### config.mk
export PLATFORM = asap7
export DESIGN_NAME = wide_adder_seq
export DESIGN_NICKNAME = d
export VERILOG_FILES = /design/src/rtl/wide_adder_seq.sv
export SDC_FILE = /design/constraint.sdc
export NUM_CORES = 1
export LEC_CHECK = 0
export BUFFER_PORTS_ARGS = -buffer_cell BUFx2_ASAP7_75t_R
export CAP_MARGIN = 20
export CORE_UTILIZATION = 38
export CORNER = TC
export DETAILED_ROUTE_END_ITERATION = 16
export GPL_ROUTABILITY_DRIVEN = 0
export SYNTH_ARGS = -nofsm -noshare
export SYNTH_HDL_FRONTEND = slang
export SYNTH_HIERARCHICAL = 1
export SYNTH_MINIMUM_KEEP_SIZE = 0
export SYNTH_SLANG_ARGS = --single-unit
### constraint.sdc
# times in ps, capacitances in fF
create_clock -name clk -period 380 [get_ports clk]
set_input_delay 76 -clock clk [delete_from_list [all_inputs] [get_ports clk]]
set_output_delay 76 -clock clk [all_outputs]
set_load 1 [all_outputs]
### src/rtl/wide_adder_seq.sv
// Sequenced W-bit adder: one N-bit full-adder slice reused over M cycles,
// carry registered between slices, valid/ready handshakes on both sides.

module fulladder #(
   parameter int N = 4
) (
   output logic [N-1:0] sum,
   output logic         cout,
   input  logic         cin,
   input  logic [N-1:0] a,
   input  logic [N-1:0] b
);

   logic [N:0] total;

   assign total = {1'b0, a} + {1'b0, b} + {{N{1'b0}}, cin};
   assign sum   = total[N-1:0];
   assign cout  = total[N];

endmodule

module wide_adder_seq #(
   parameter int N = 4,
   parameter int M = 4
) (
   input  logic           clk,
   input  logic           rst_n,
   input  logic           in_valid,
   output logic           in_ready,
   input  logic [N*M-1:0] a,
   input  logic [N*M-1:0] b,
   input  logic           cin,
   output logic           out_valid,
   input  logic           out_ready,
   output logic [N*M-1:0] sum,
   output logic           cout,
   output logic           busy
);

   localparam int W  = N * M;
   localparam int CW = (M > 1) ? $clog2(M) : 1;
   localparam logic [CW-1:0] LAST = CW'(M - 1);

   typedef enum logic [1:0] {
      IDLE = 2'd0,
      RUN  = 2'd1,
      DONE = 2'd2
   } state_t;

   state_t         state_q;
   state_t         state_d;
   logic [W-1:0]   a_sh;
   logic [W-1:0]   b_sh;
   logic [W-1:0]   sum_sh;
   logic           carry;
   logic [CW-1:0]  cnt;
   logic           out_valid_q;
   logic           cout_q;
   logic [N-1:0]   slice_sum;
   logic           slice_cout;
   logic [W-1:0]   sum_nxt;

   fulladder #(.N(N)) u_slice (
      .sum  (slice_sum),
      .cout (slice_cout),
      .cin  (carry),
      .a    (a_sh[N-1:0]),
      .b    (b_sh[N-1:0])
   );

   // New slice enters at the MSB; after M slices the LSB slice sits at bit 0.
   assign sum_nxt = W'({slice_sum, sum_sh} >> N);

   always_ff @(posedge clk or negedge rst_n) begin
      if (!rst_n) begin
         state_q <= IDLE;
      end else begin
         state_q <= state_d;
      end
   end

   always_comb begin
      state_d = state_q;
      case (state_q)
         IDLE:    if (in_valid)      state_d = RUN;
         RUN:     if (cnt == LAST)   state_d = DONE;
         DONE:    if (out_ready)     state_d = IDLE;
         default:                    state_d = IDLE;
      endcase
   end

   always_ff @(posedge clk or negedge rst_n) begin
      if (!rst_n) begin
         a_sh        <= '0;
         b_sh        <= '0;
         sum_sh      <= '0;
         carry       <= 1'b0;
         cnt         <= '0;
         out_valid_q <= 1'b0;
         cout_q      <= 1'b0;
      end else begin
         case (state_q)
            IDLE: begin
               if (in_valid) begin
                  a_sh  <= a;
                  b_sh  <= b;
                  carry <= cin;
                  cnt   <= '0;
               end
            end
            RUN: begin
               sum_sh <= sum_nxt;
               a_sh   <= a_sh >> N;
               b_sh   <= b_sh >> N;
               carry  <= slice_cout;
               cnt    <= cnt + 1'b1;
               if (cnt == LAST) begin
                  out_valid_q <= 1'b1;
                  cout_q      <= slice_cout;
               end
            end
            DONE: begin
               if (out_ready) out_valid_q <= 1'b0;
            end
            default: ;
         endcase
      end
   end

   assign in_ready  = (state_q == IDLE);
   assign busy      = (state_q != IDLE);
   assign out_valid = out_valid_q;
   assign sum       = sum_sh;
   assign cout      = cout_q;

endmodule
Word level (Yosys, flattened, before mapping)
Index checks and enable logic that the tools add are counted.

Equal/unequal tests: 6. Reductions and logical operators: 8. Muxes and demuxes: 15. Add/subtract/negate cells: 3.

Operators by type and width (count): 16-bit one-hot mux with 2 select lines (2); 16-bit 2-to-1 mux (2); 2-bit 2-to-1 mux (4); 2-bit != test, second input constant (3); 2-bit one-hot mux with 3 select lines (1); 3-bit AND reduction (2); 2-bit nonzero test (3); 4-bit by 4-bit adder with 5-bit output (1); 5-bit by 1-bit adder with 5-bit output (1); 2-bit == test, second input constant (2); 1-bit one-hot mux with 2 select lines (2); 2-bit one-hot mux with 2 select lines (1); 2-bit AND reduction (2); 1-bit 2-to-1 mux (3); 2-bit by 1-bit adder with 2-bit output, second input constant (1); 2-bit by 1-bit == test with 1-bit output, second input constant (1); 2-bit zero test (1).

Output and inout port bits: 20. Input port bits: 37. Register bits after elaboration: 55.

Depth between registers and ports, before layout
Gate-level depths: netlist of the first run.

Word-level depth: 3. Depth in mapped cells: 9. Gate-level depth less buffers: 9.

Modules after synthesis
Netlist of the first run, hierarchy kept.

By module, submodules not included: wide_adder_seq (area each 38.593 um2, cells each 247, times used 1, seq. area each 20.849 um2); fulladder (area each 1.793 um2, cells each 14, times used 1, seq. area each 0.000 um2).

Worst setup path before layout of the first run
Ideal clock, no wire load.

Kind: reg-to-reg. From: reg b_sh[0]. To: reg cout_q (netlist: cout). Setup time: 19.0 ps. Setup slack: 95.9 ps. Data required time: 361.0 ps. Path buffers: 0. Data arrival time: 265.1 ps. Cell stages (with the launch flop): 10. Period minus slack after synthesis: 284.1 ps. Cells stage by stage: DFFASRHQNx1 > INVx1 > FAx1 > INVx3 > FAx1 > INVx1 > MAJx2 > MAJx2 > AND5x1 > AO21x1.

Longest elaborated chain between the ends: 2.

RTL lines: start: declaration (RTL line 53) `logic [W-1:0] b_sh;`; start signal: assignment (RTL line 114) `b_sh <= b_sh >> N;`; 4-bit by 4-bit adder with 5-bit output (RTL line 16) `assign total = {1'b0, a} + {1'b0, b} + {{N{1'b0}}, cin};`; 5-bit by 1-bit adder with 5-bit output (RTL line 16); via slice_cout (RTL line 60) `logic slice_cout;`; end signal: assignment (RTL line 119) `cout_q <= slice_cout;`; end: declaration (RTL line 58) `logic cout_q;`.

The timed path passes the listed nets, and every way through them passes these cells. A chain may end at the register's enable or synchronous reset.

Worst setup path in the final report of the first run
From: reg state_q[1]. To: out busy.

Longest elaborated chain between the ends: 1.

RTL lines: start: declaration (RTL line 50) `state_t state_q;`; start signal: assignment (RTL line 78) `state_q <= state_d;`; 2-bit nonzero test (RTL line 131) `assign busy = (state_q != IDLE);`; end: declaration (RTL line 37) `output logic busy`.

Every way passes these cells.

==> flow_summary.json, run 1 <==
{
  "status": "complete, no violations",
  "cp_slowest_cell": "DFFASRHQNx1",
  "wl_m2_um": 275,
  "areaGrowthSynthToFinish_pct": 19.7,
  "htreeDepth": 2,
  "coreArea_um2": 102,
  "hold_viol": 0,
  "place_area_um2": 47.9,
  "whs_endpoint": "b_sh[14]",
  "ir_drop_mv": 7.26,
  "drive_above_1_share_pct": 27.0,
  "root_buffer": "BUFx2",
  "worst_path_largest_cell_delay_ps": 99,
  "period_needed_ps": 332,
  "startpoint_type": "register",
  "path_class": "reg -> out",
  "cp_cell_sequence": "AND2x4 -> INVx1 -> BUFx2",
  "ys_seq_area_share_pct": 51.6,
  "numClockSinks": 55,
  "clock_skew_ps": 6.24,
  "grt_pass1_vias": 2590,
  "setup_viol": 0,
  "num_rows": 37,
  "rsz0062_at_grt": "false",
  "regToRegSetupSlack_ps": 77,
  "insertion_delay_ps": 58,
  "yosys-top-cells-area": "DFFASRHQNx1 52%, AOI221x1 12%, INVx1 7.1%",
  "pre_cts_ws_ps": 87.4,
  "avgViaCountPerCell": 6.09,
  "fp.dieH_um": 12.3,
  "track_usage_pct": 6.18,
  "finalSetupTns_ps": 0,
  "die_w_um": 12.3,
  "crit_fanout": 34,
  "nFillCells": 558,
  "end_kind": "primary output",
  "p_leak_nw": 26.6,
  "yosys_warnings": 33,
  "layout_commonest_cell": "INVx1",
  "max_freq_mhz": 3010,
  "regArea_um2": 20.8,
  "synth_cell_types": 31,
  "worst-slew-pin-transition_ps": 174,
  "detail_route.wl_per_cell_um": 1.67,
  "holdPathStages": 2,
  "synthCells": 261,
  "grt_max_degree": 56,
  "synth_seq_cells": 55,
  "ant_nets": 0,
  "ctsResizeCount": 0,
  "clk_path_buf_depth": 2,
  "cts_tree": "built",
  "wl_m4_um": 76,
  "synthesis.area_um2": 40.4,
  "whs_ps": 30.6,
  "timing.rr.end": "cout",
  "synthDominantCellAreaShare_pct": 51.6,
  "clk_pin_slew_ps": 47,
  "powerDensity_nw_per_um2": 18200,
  "fin_nets": 405,
  "dpl.hpwl_um": 520,
  "drc": 0,
  "antenna_cells": 0,
  "r2r_cells": 9,
  "drv_slew": 0,
  "dr_wl_m3_um": 355,
  "dieArea_um2": 152,
  "path_buf_inv": 2,
  "synth_top_area_cell": "DFFASRHQNx1",
  "critPathArrivalTime_ps": 256,
  "postCtsHoldBufs": 0,
  "multi_input_area_um2": 14.8,
  "crit_start": "state_q[1]",
  "highest_layer": "M5",
  "start_util_pct": 39.4,
  "grt_pass1_wl_mm": 1.22,
  "cts_buffers": 5,
  "drv_cap": 0,
  "drt_iter0_drc": 58,
  "post-cts-setup-buffers": 0,
  "async_flop_share_pct": 100,
  "ys.flop_type": "DFFASRHQNx1",
  "portBuffers": 56,
  "p_total_mw": 0.881,
  "setup_slack_ps": 47.7,
  "period_share_pct": 87.4,
  "wirelength_um": 733,
  "most-common-layout-cells": "66 x INVx1, 62 x BUFx2, 55 x DFFASRHQNx1, 55 x TIEHIx1, 30 x AND3x1",
  "gr-total-overflow": 0,
  "worstHoldPathType": "in -> reg",
  "crit_family": "flip-flops",
  "syn_area_per_cell_um2": 0.155,
  "r2r_start": "b_sh[0]",
  "crit_required_ps": 304,
  "io_pins": 57,
  "hold_start": "b[14]",
  "vias": 2681,
  "max-slew-margin-rel_pct": 45.7,
  "first_pass_iters": 2,
  "postLayoutCellArea_um2": 48.4
}
## state kept, by name, indices dropped and copies added, names as in the netlist
signal     cells
b_sh          16
state_q        2
out_valid      1
a_sh          16
cnt            2
carry          1
sum           16
cout           1
## cell usage after synthesis, types with 4 or more instances
library cell	instances
AO21x1	8
OR3x1	14
AOI221x1	24
AO32x1	5
MAJx2	4
BUFx2	10
DFFASRHQNx1	55
INVx1	66
AND3x1	30
OA21x2	12
BUFx6f	4
BUFx3	4
## routing by layer
layer  vias up  global-route usage [%]
M7           -                       0
M2        1491                    13.9
M5           0                    1.87
M4          29                    2.79
M6           0                       0
M1        1023                       -
M3         138                    11.9
## layout make-up
cell class                      count  share of cell area, %
Sequential cell                    55                   43.1
Multi-Input combinational cell    119                   30.6
Timing Repair Buffer               62                   9.53
Inverter                           68                   6.30
Tie cell                           55                   4.97
Tap cell                           74                   4.46
Clock buffer                        6                  0.904
Clock inverter                      1                  0.151
## power by group
group / internal [mW] / total [mW] / switching [mW]
combinational: 0.232 / 0.470 / 0.238
clock: 0.0173 / 0.0684 / 0.0511
sequential: 0.291 / 0.343 / 0.0523
## cell families (layout without fill, tap and decap cells)
family | Yosys count | in the layout | synth area share, %
buf+inv | 86 | 137 | 11.7
compound gates | 57 | 57 | 21.0
flops | 55 | 55 | 51.6
simple gates | 52 | 52 | 11.7
fa+ha+maj | 6 | 6 | 2.31
xor+xnor | 4 | 4 | 1.62
other cells | 1 | 55 | 0.108
## through the flow
stage,instances,utilization [%]
after floorplan,315,-
after global placement,433,46.7
after detailed placement,433,46.7
after CTS,440,47.2
after global routing,440,47.2
final,440,47.2
## worst max path at each step
stage,to,slack (ps),depth (start not counted)
after floorplan,cout,96,9
after global placement,cout,91,9
after detailed placement,cout,87,9
after CTS,busy,49,3
after global routing,busy,37,3
final,busy,48,3
## worst reg2reg max path, delay by kind of cell (launching register included)
kind                     cells  stage delay (ps)
adder cells (fa/ha/maj)      4              104
AND/OR/NAND/NOR              1               42
buffers and inverters        3               54
AO/OA/AOI/OAI                1               17
flip-flops                   1               71
(Power assumes the default switching activity.)
==> inputs of run 2 (changes only) <==
--- a/config.mk
+++ b/config.mk
@@ -7,10 +7,12 @@
 export LEC_CHECK = 0
 export BUFFER_PORTS_ARGS = -buffer_cell BUFx2_ASAP7_75t_R
 export CAP_MARGIN = 20
+export CORE_ASPECT_RATIO = 0.8
 export CORE_UTILIZATION = 38
 export CORNER = TC
 export DETAILED_ROUTE_END_ITERATION = 16
 export GPL_ROUTABILITY_DRIVEN = 0
+export HOLD_SLACK_MARGIN = 2.0
 export SYNTH_ARGS = -nofsm -noshare
 export SYNTH_HDL_FRONTEND = slang
 export SYNTH_HIERARCHICAL = 1
==> run 2 against run 1 <==
Against the previous run: combinational power barely moved; routed wire length increased by 2.0%; register-to-register slack improved by 4 ps; total power increased by 2.9%; critical path type unchanged; largest cell class unchanged.
==> flow_summary.json, run 2 (synthesis results as in run 1) <==
{
  "status": "complete, no violations",
  "powerDensity_nw_per_um2": 18700,
  "numClockSinks": 55,
  "dpl.hpwl_um": 529,
  "track_usage_pct": 6.34,
  "wirelength_um": 748,
  "post-cts-setup-buffers": 0,
  "ant_nets": 0,
  "cts_buffers": 5,
  "postCtsHoldBufs": 0,
  "grt_pass1_wl_mm": 1.24,
  "die_w_um": 13.5,
  "post-route-util_pct": 47.5,
  "start_util_pct": 39.6,
  "p_leak_nw": 27.0,
  "grt_max_degree": 56,
  "detail_route.wl_per_cell_um": 1.73,
  "cp_slowest_cell": "DFFASRHQNx1",
  "clk_path_buf_depth": 2,
  "end_kind": "primary output",
  "finalSetupTns_ps": 0,
  "first_pass_iters": 3,
  "vias": 2649,
  "ir_drop_mv": 5.18,
  "setup_viol": 0,
  "rsz0062_at_grt": "false",
  "fin_nets": 404,
  "most-common-layout-cells": "66 x INVx1, 56 x BUFx2, 55 x DFFASRHQNx1, 55 x TIEHIx1, 30 x AND3x1",
  "drive_above_1_share_pct": 27.0,
  "cp_cell_sequence": "AND2x4 -> INVx1 -> BUFx2",
  "period_needed_ps": 331,
  "worst-slew-pin-transition_ps": 254,
  "areaGrowthSynthToFinish_pct": 19.9,
  "clk_pin_slew_ps": 33,
  "portBuffers": 56,
  "drv_slew": 0,
  "num_rows": 33,
  "crit_required_ps": 304,
  "coreArea_um2": 102,
  "insertion_delay_ps": 61,
  "hold_viol": 0,
  "crit_fanout": 34,
  "grt_pass1_vias": 2712,
  "fp.dieH_um": 11.2,
  "io_pins": 57,
  "htreeDepth": 2,
  "gr-total-overflow": 0,
  "cts_tree": "built",
  "drv_cap": 0,
  "max_freq_mhz": 3020,
  "drc": 0,
  "drt_iter0_drc": 115,
  "whs_ps": 31.2,
  "path_class": "reg -> out",
  "avgViaCountPerCell": 6.13,
  "dieArea_um2": 152,
  "root_buffer": "BUFx4",
  "worst_path_largest_cell_delay_ps": 92,
  "critPathArrivalTime_ps": 255,
  "worstHoldPathType": "in -> reg",
  "clock_skew_ps": 5.26,
  "ctsResizeCount": 0,
  "antenna_cells": 0,
  "startpoint_type": "register",
  "max-slew-margin-rel_pct": 20.7,
  "period_share_pct": 87.0,
  "layout_commonest_cell": "INVx1"
}
run 2: where the power goes:
group          total (mW)  leakage, nW  internal (mW)  switching [mW]
Clock              0.0932         1.07         0.0359          0.0573
Combinational       0.470         16.3          0.232           0.238
Sequential          0.344         9.63          0.292          0.0525
run 2: final timing paths:
path,startpoint,endpoint,slack (ps),cells after the start
max reg2reg,b_sh[0],cout,81,9
min reg2reg,a_sh[13],a_sh[9],58,1
min,b[14],b_sh[14],31,2
max,state_q[0],busy,49,3
min in group asynchronous,rst_n,a_sh[14],55,1
max in group asynchronous,rst_n,b_sh[6],272,1
run 2: worst max-delay path, delay by kind of cell, from the launching register on:
kind	cells	cell delay, ps
buf+inv	2	39
flops	1	92
simple gates	1	50
run 2: layout make-up:
| type | instances | area, µm² |
|---|---|---|
| Clock buffer | 6 | 0.685 |
| Clock inverter | 2 | 0.190 |
| Fill cell | 572 | 53.6 |
| Inverter | 68 | 3.05 |
| Multi-Input combinational cell | 119 | 14.8 |
| Sequential cell | 55 | 20.8 |
| Tap cell | 66 | 1.92 |
| Tie cell | 55 | 2.41 |
| Timing Repair Buffer | 61 | 4.52 |
run 2: through the flow:
stage	std cells	total power [mW]	setup WS (ps)	cell area [µm²]
after floorplan	315	0.761	95.9	42.7
after global placement	424	0.820	90.5	47.5
after detailed placement	424	0.825	86.4	47.5
after CTS	432	0.914	53.4	48.4
after global routing	432	0.947	45.8	48.4
final	432	0.907	49.3	48.4
run 2: metal layers:
layer | global-route usage, % | vias to the layer above | routed length [µm]
M3 | 12.5 | 134 | 357
M5 | 1.94 | 0 | 32
M6 | 0 | 0 | 0
M2 | 14.2 | 1460 | 288
M4 | 2.54 | 33 | 69
M1 | - | 1022 | -
M7 | 0 | - | 0
==> inputs of run 3 (changes only) <==
--- a/config.mk
+++ b/config.mk
@@ -13,6 +13,7 @@
 export DETAILED_ROUTE_END_ITERATION = 16
 export GPL_ROUTABILITY_DRIVEN = 0
 export HOLD_SLACK_MARGIN = 2.0
+export SETUP_SLACK_MARGIN = 40.0
 export SYNTH_ARGS = -nofsm -noshare
 export SYNTH_HDL_FRONTEND = slang
 export SYNTH_HIERARCHICAL = 1
==> constraint.sdc (replaced) <==
# times in ps, capacitances in fF
create_clock -name clk -period 420 [get_ports clk]
set_input_delay 84 -clock clk [delete_from_list [all_inputs] [get_ports clk]]
set_output_delay 84 -clock clk [all_outputs]
set_load 1 [all_outputs]
==> run 3 against run 2 <==
Against the previous run: sequential power fell by 10%; non-clock buffer count rose by 2; critical path depth rose by 1; utilization rose by 0.21 points; total power fell by 8.8%; die area did not move; final cell count rose by 0.46%; clock skew fell by 1.4 ps; worst hold slack improved by 12 ps; global-route usage fell by 0.11 points; largest cell class unchanged; highest routed layer unchanged.
==> flow_summary.json, run 3 (synthesis results as in run 1) <==
{
  "status": "complete, no violations",
  "r2r_start": "b_sh[0]",
  "crit_required_ps": 336,
  "p_leak_nw": 27.4,
  "insertion_delay_ps": 58,
  "first_pass_iters": 2,
  "setup_slack_ps": 92.8,
  "max-slew-margin-rel_pct": 17.8,
  "crit_end": "busy",
  "dieArea_um2": 152,
  "timing.rr.end": "cout",
  "track_usage_pct": 6.24,
  "fin_nets": 406,
  "areaGrowthSynthToFinish_pct": 20.4,
  "max_freq_mhz": 3060,
  "rsz0062_at_grt": "false",
  "cts_buffers": 5,
  "layout_commonest_cell": "INVx1",
  "fp.dieH_um": 11.2,
  "antenna_cells": 0,
  "start_util_pct": 39.6,
  "whs_ps": 42.8,
  "crit_fanout": 34,
  "drv_slew": 0,
  "ir_drop_mv": 3.90,
  "num_rows": 33,
  "vias": 2676,
  "clk_pin_slew_ps": 30,
  "period_share_pct": 77.9,
  "nFillCells": 549,
  "drc": 0,
  "wirelength_um": 750,
  "grt_pass1_wl_mm": 1.22,
  "period_needed_ps": 327,
  "end_kind": "primary output",
  "pre_cts_ws_ps": 120,
  "grt_max_degree": 56,
  "ant_nets": 0,
  "coreArea_um2": 102,
  "root_buffer": "BUFx4",
  "postCtsHoldBufs": 0,
  "finalSetupTns_ps": 0,
  "setup_viol": 0,
  "gr-total-overflow": 0,
  "worstHoldPathType": "in -> reg",
  "numClockSinks": 55,
  "multi_input_area_um2": 14.8,
  "die_w_um": 13.5,
  "avgViaCountPerCell": 6.17,
  "path_class": "reg -> out",
  "detail_route.wl_per_cell_um": 1.73,
  "drv_cap": 0,
  "portBuffers": 56,
  "critPathArrivalTime_ps": 243,
  "worst-slew-pin-transition_ps": 263,
  "holdPathStages": 2,
  "regArea_um2": 20.8,
  "most-common-layout-cells": "66 x INVx1, 58 x BUFx2, 55 x DFFASRHQNx1, 55 x TIEHIx1, 30 x AND3x1",
  "htreeDepth": 2,
  "clock_skew_ps": 3.91,
  "clk_path_buf_depth": 2,
  "dpl.hpwl_um": 519,
  "cts_tree": "built",
  "powerDensity_nw_per_um2": 17000,
  "crit_start": "state_q[0]",
  "hold_viol": 0,
  "drt_iter0_drc": 79,
  "drive_above_1_share_pct": 27.4,
  "io_pins": 57,
  "grt_pass1_vias": 2634,
  "r2r_cells": 9,
  "startpoint_type": "register",
  "regToRegSetupSlack_ps": 122
}
==> run 3: routing by layer <==
| layer | global-route usage (%) | routed length, µm | vias to the layer above |
|---|---|---|---|
| M7 | 0 | 0 | - |
| M6 | 0 | 0 | 0 |
| M5 | 1.63 | 25 | 0 |
| M4 | 2.54 | 59 | 33 |
| M3 | 11.7 | 345 | 115 |
| M2 | 14.9 | 320 | 1503 |
| M1 | - | - | 1025 |
==> run 3: how the worst min path moves through the flow <==
| stage | from | to | slack, ps |
|---|---|---|---|
| final | b[13] | b_sh[13] | 43 |
| after global routing | b[13] | b_sh[13] | 41 |
| after detailed placement | out_valid | out_valid | 61 |
| after CTS | b[13] | b_sh[13] | 43 |
| after global placement | out_valid | out_valid | 61 |
| after floorplan | out_valid | out_valid | 58 |
==> run 3: timing repair <==
action	4_1_cts	5_1_grt
setup buffers	0	3
gates resized for setup	0	0
endpoints found under the setup margin	0	1
==> run 3: final cells by class <==
type	instances	share of cell area (%)
flip-flops and latches	55	42.9
tie cells	55	4.95
repair buffers	63	9.78
multi-input cells	119	30.4
inverters	68	6.27
well taps	66	3.96
clock buffers	8	1.77
==> run 3: metrics by stage <==
stage	std cells	total power [mW]	cell area (µm²)	utilization (%)
6_report	434	0.827	48.6	47.7
5_1_grt	434	0.862	48.6	47.7
4_1_cts	431	0.824	48.3	47.4
3_5_place_dp	423	0.745	47.4	46.5
3_3_place_gp	423	0.739	47.4	46.5
2_1_floorplan	315	0.688	42.7	-
==> run 3: power breakdown <==
| group | internal, mW | switching [mW] |
|---|---|---|
| logic | 0.214 | 0.221 |
| clock network | 0.0364 | 0.0467 |
| registers | 0.264 | 0.0443 |
==> run 3: worst max-delay path, stage by stage, from the launching register on <==
cell and delay, ps:
DFFASRHQNx1 67, BUFx6f 28, AND2x4 42, INVx1 15, BUFx2 22
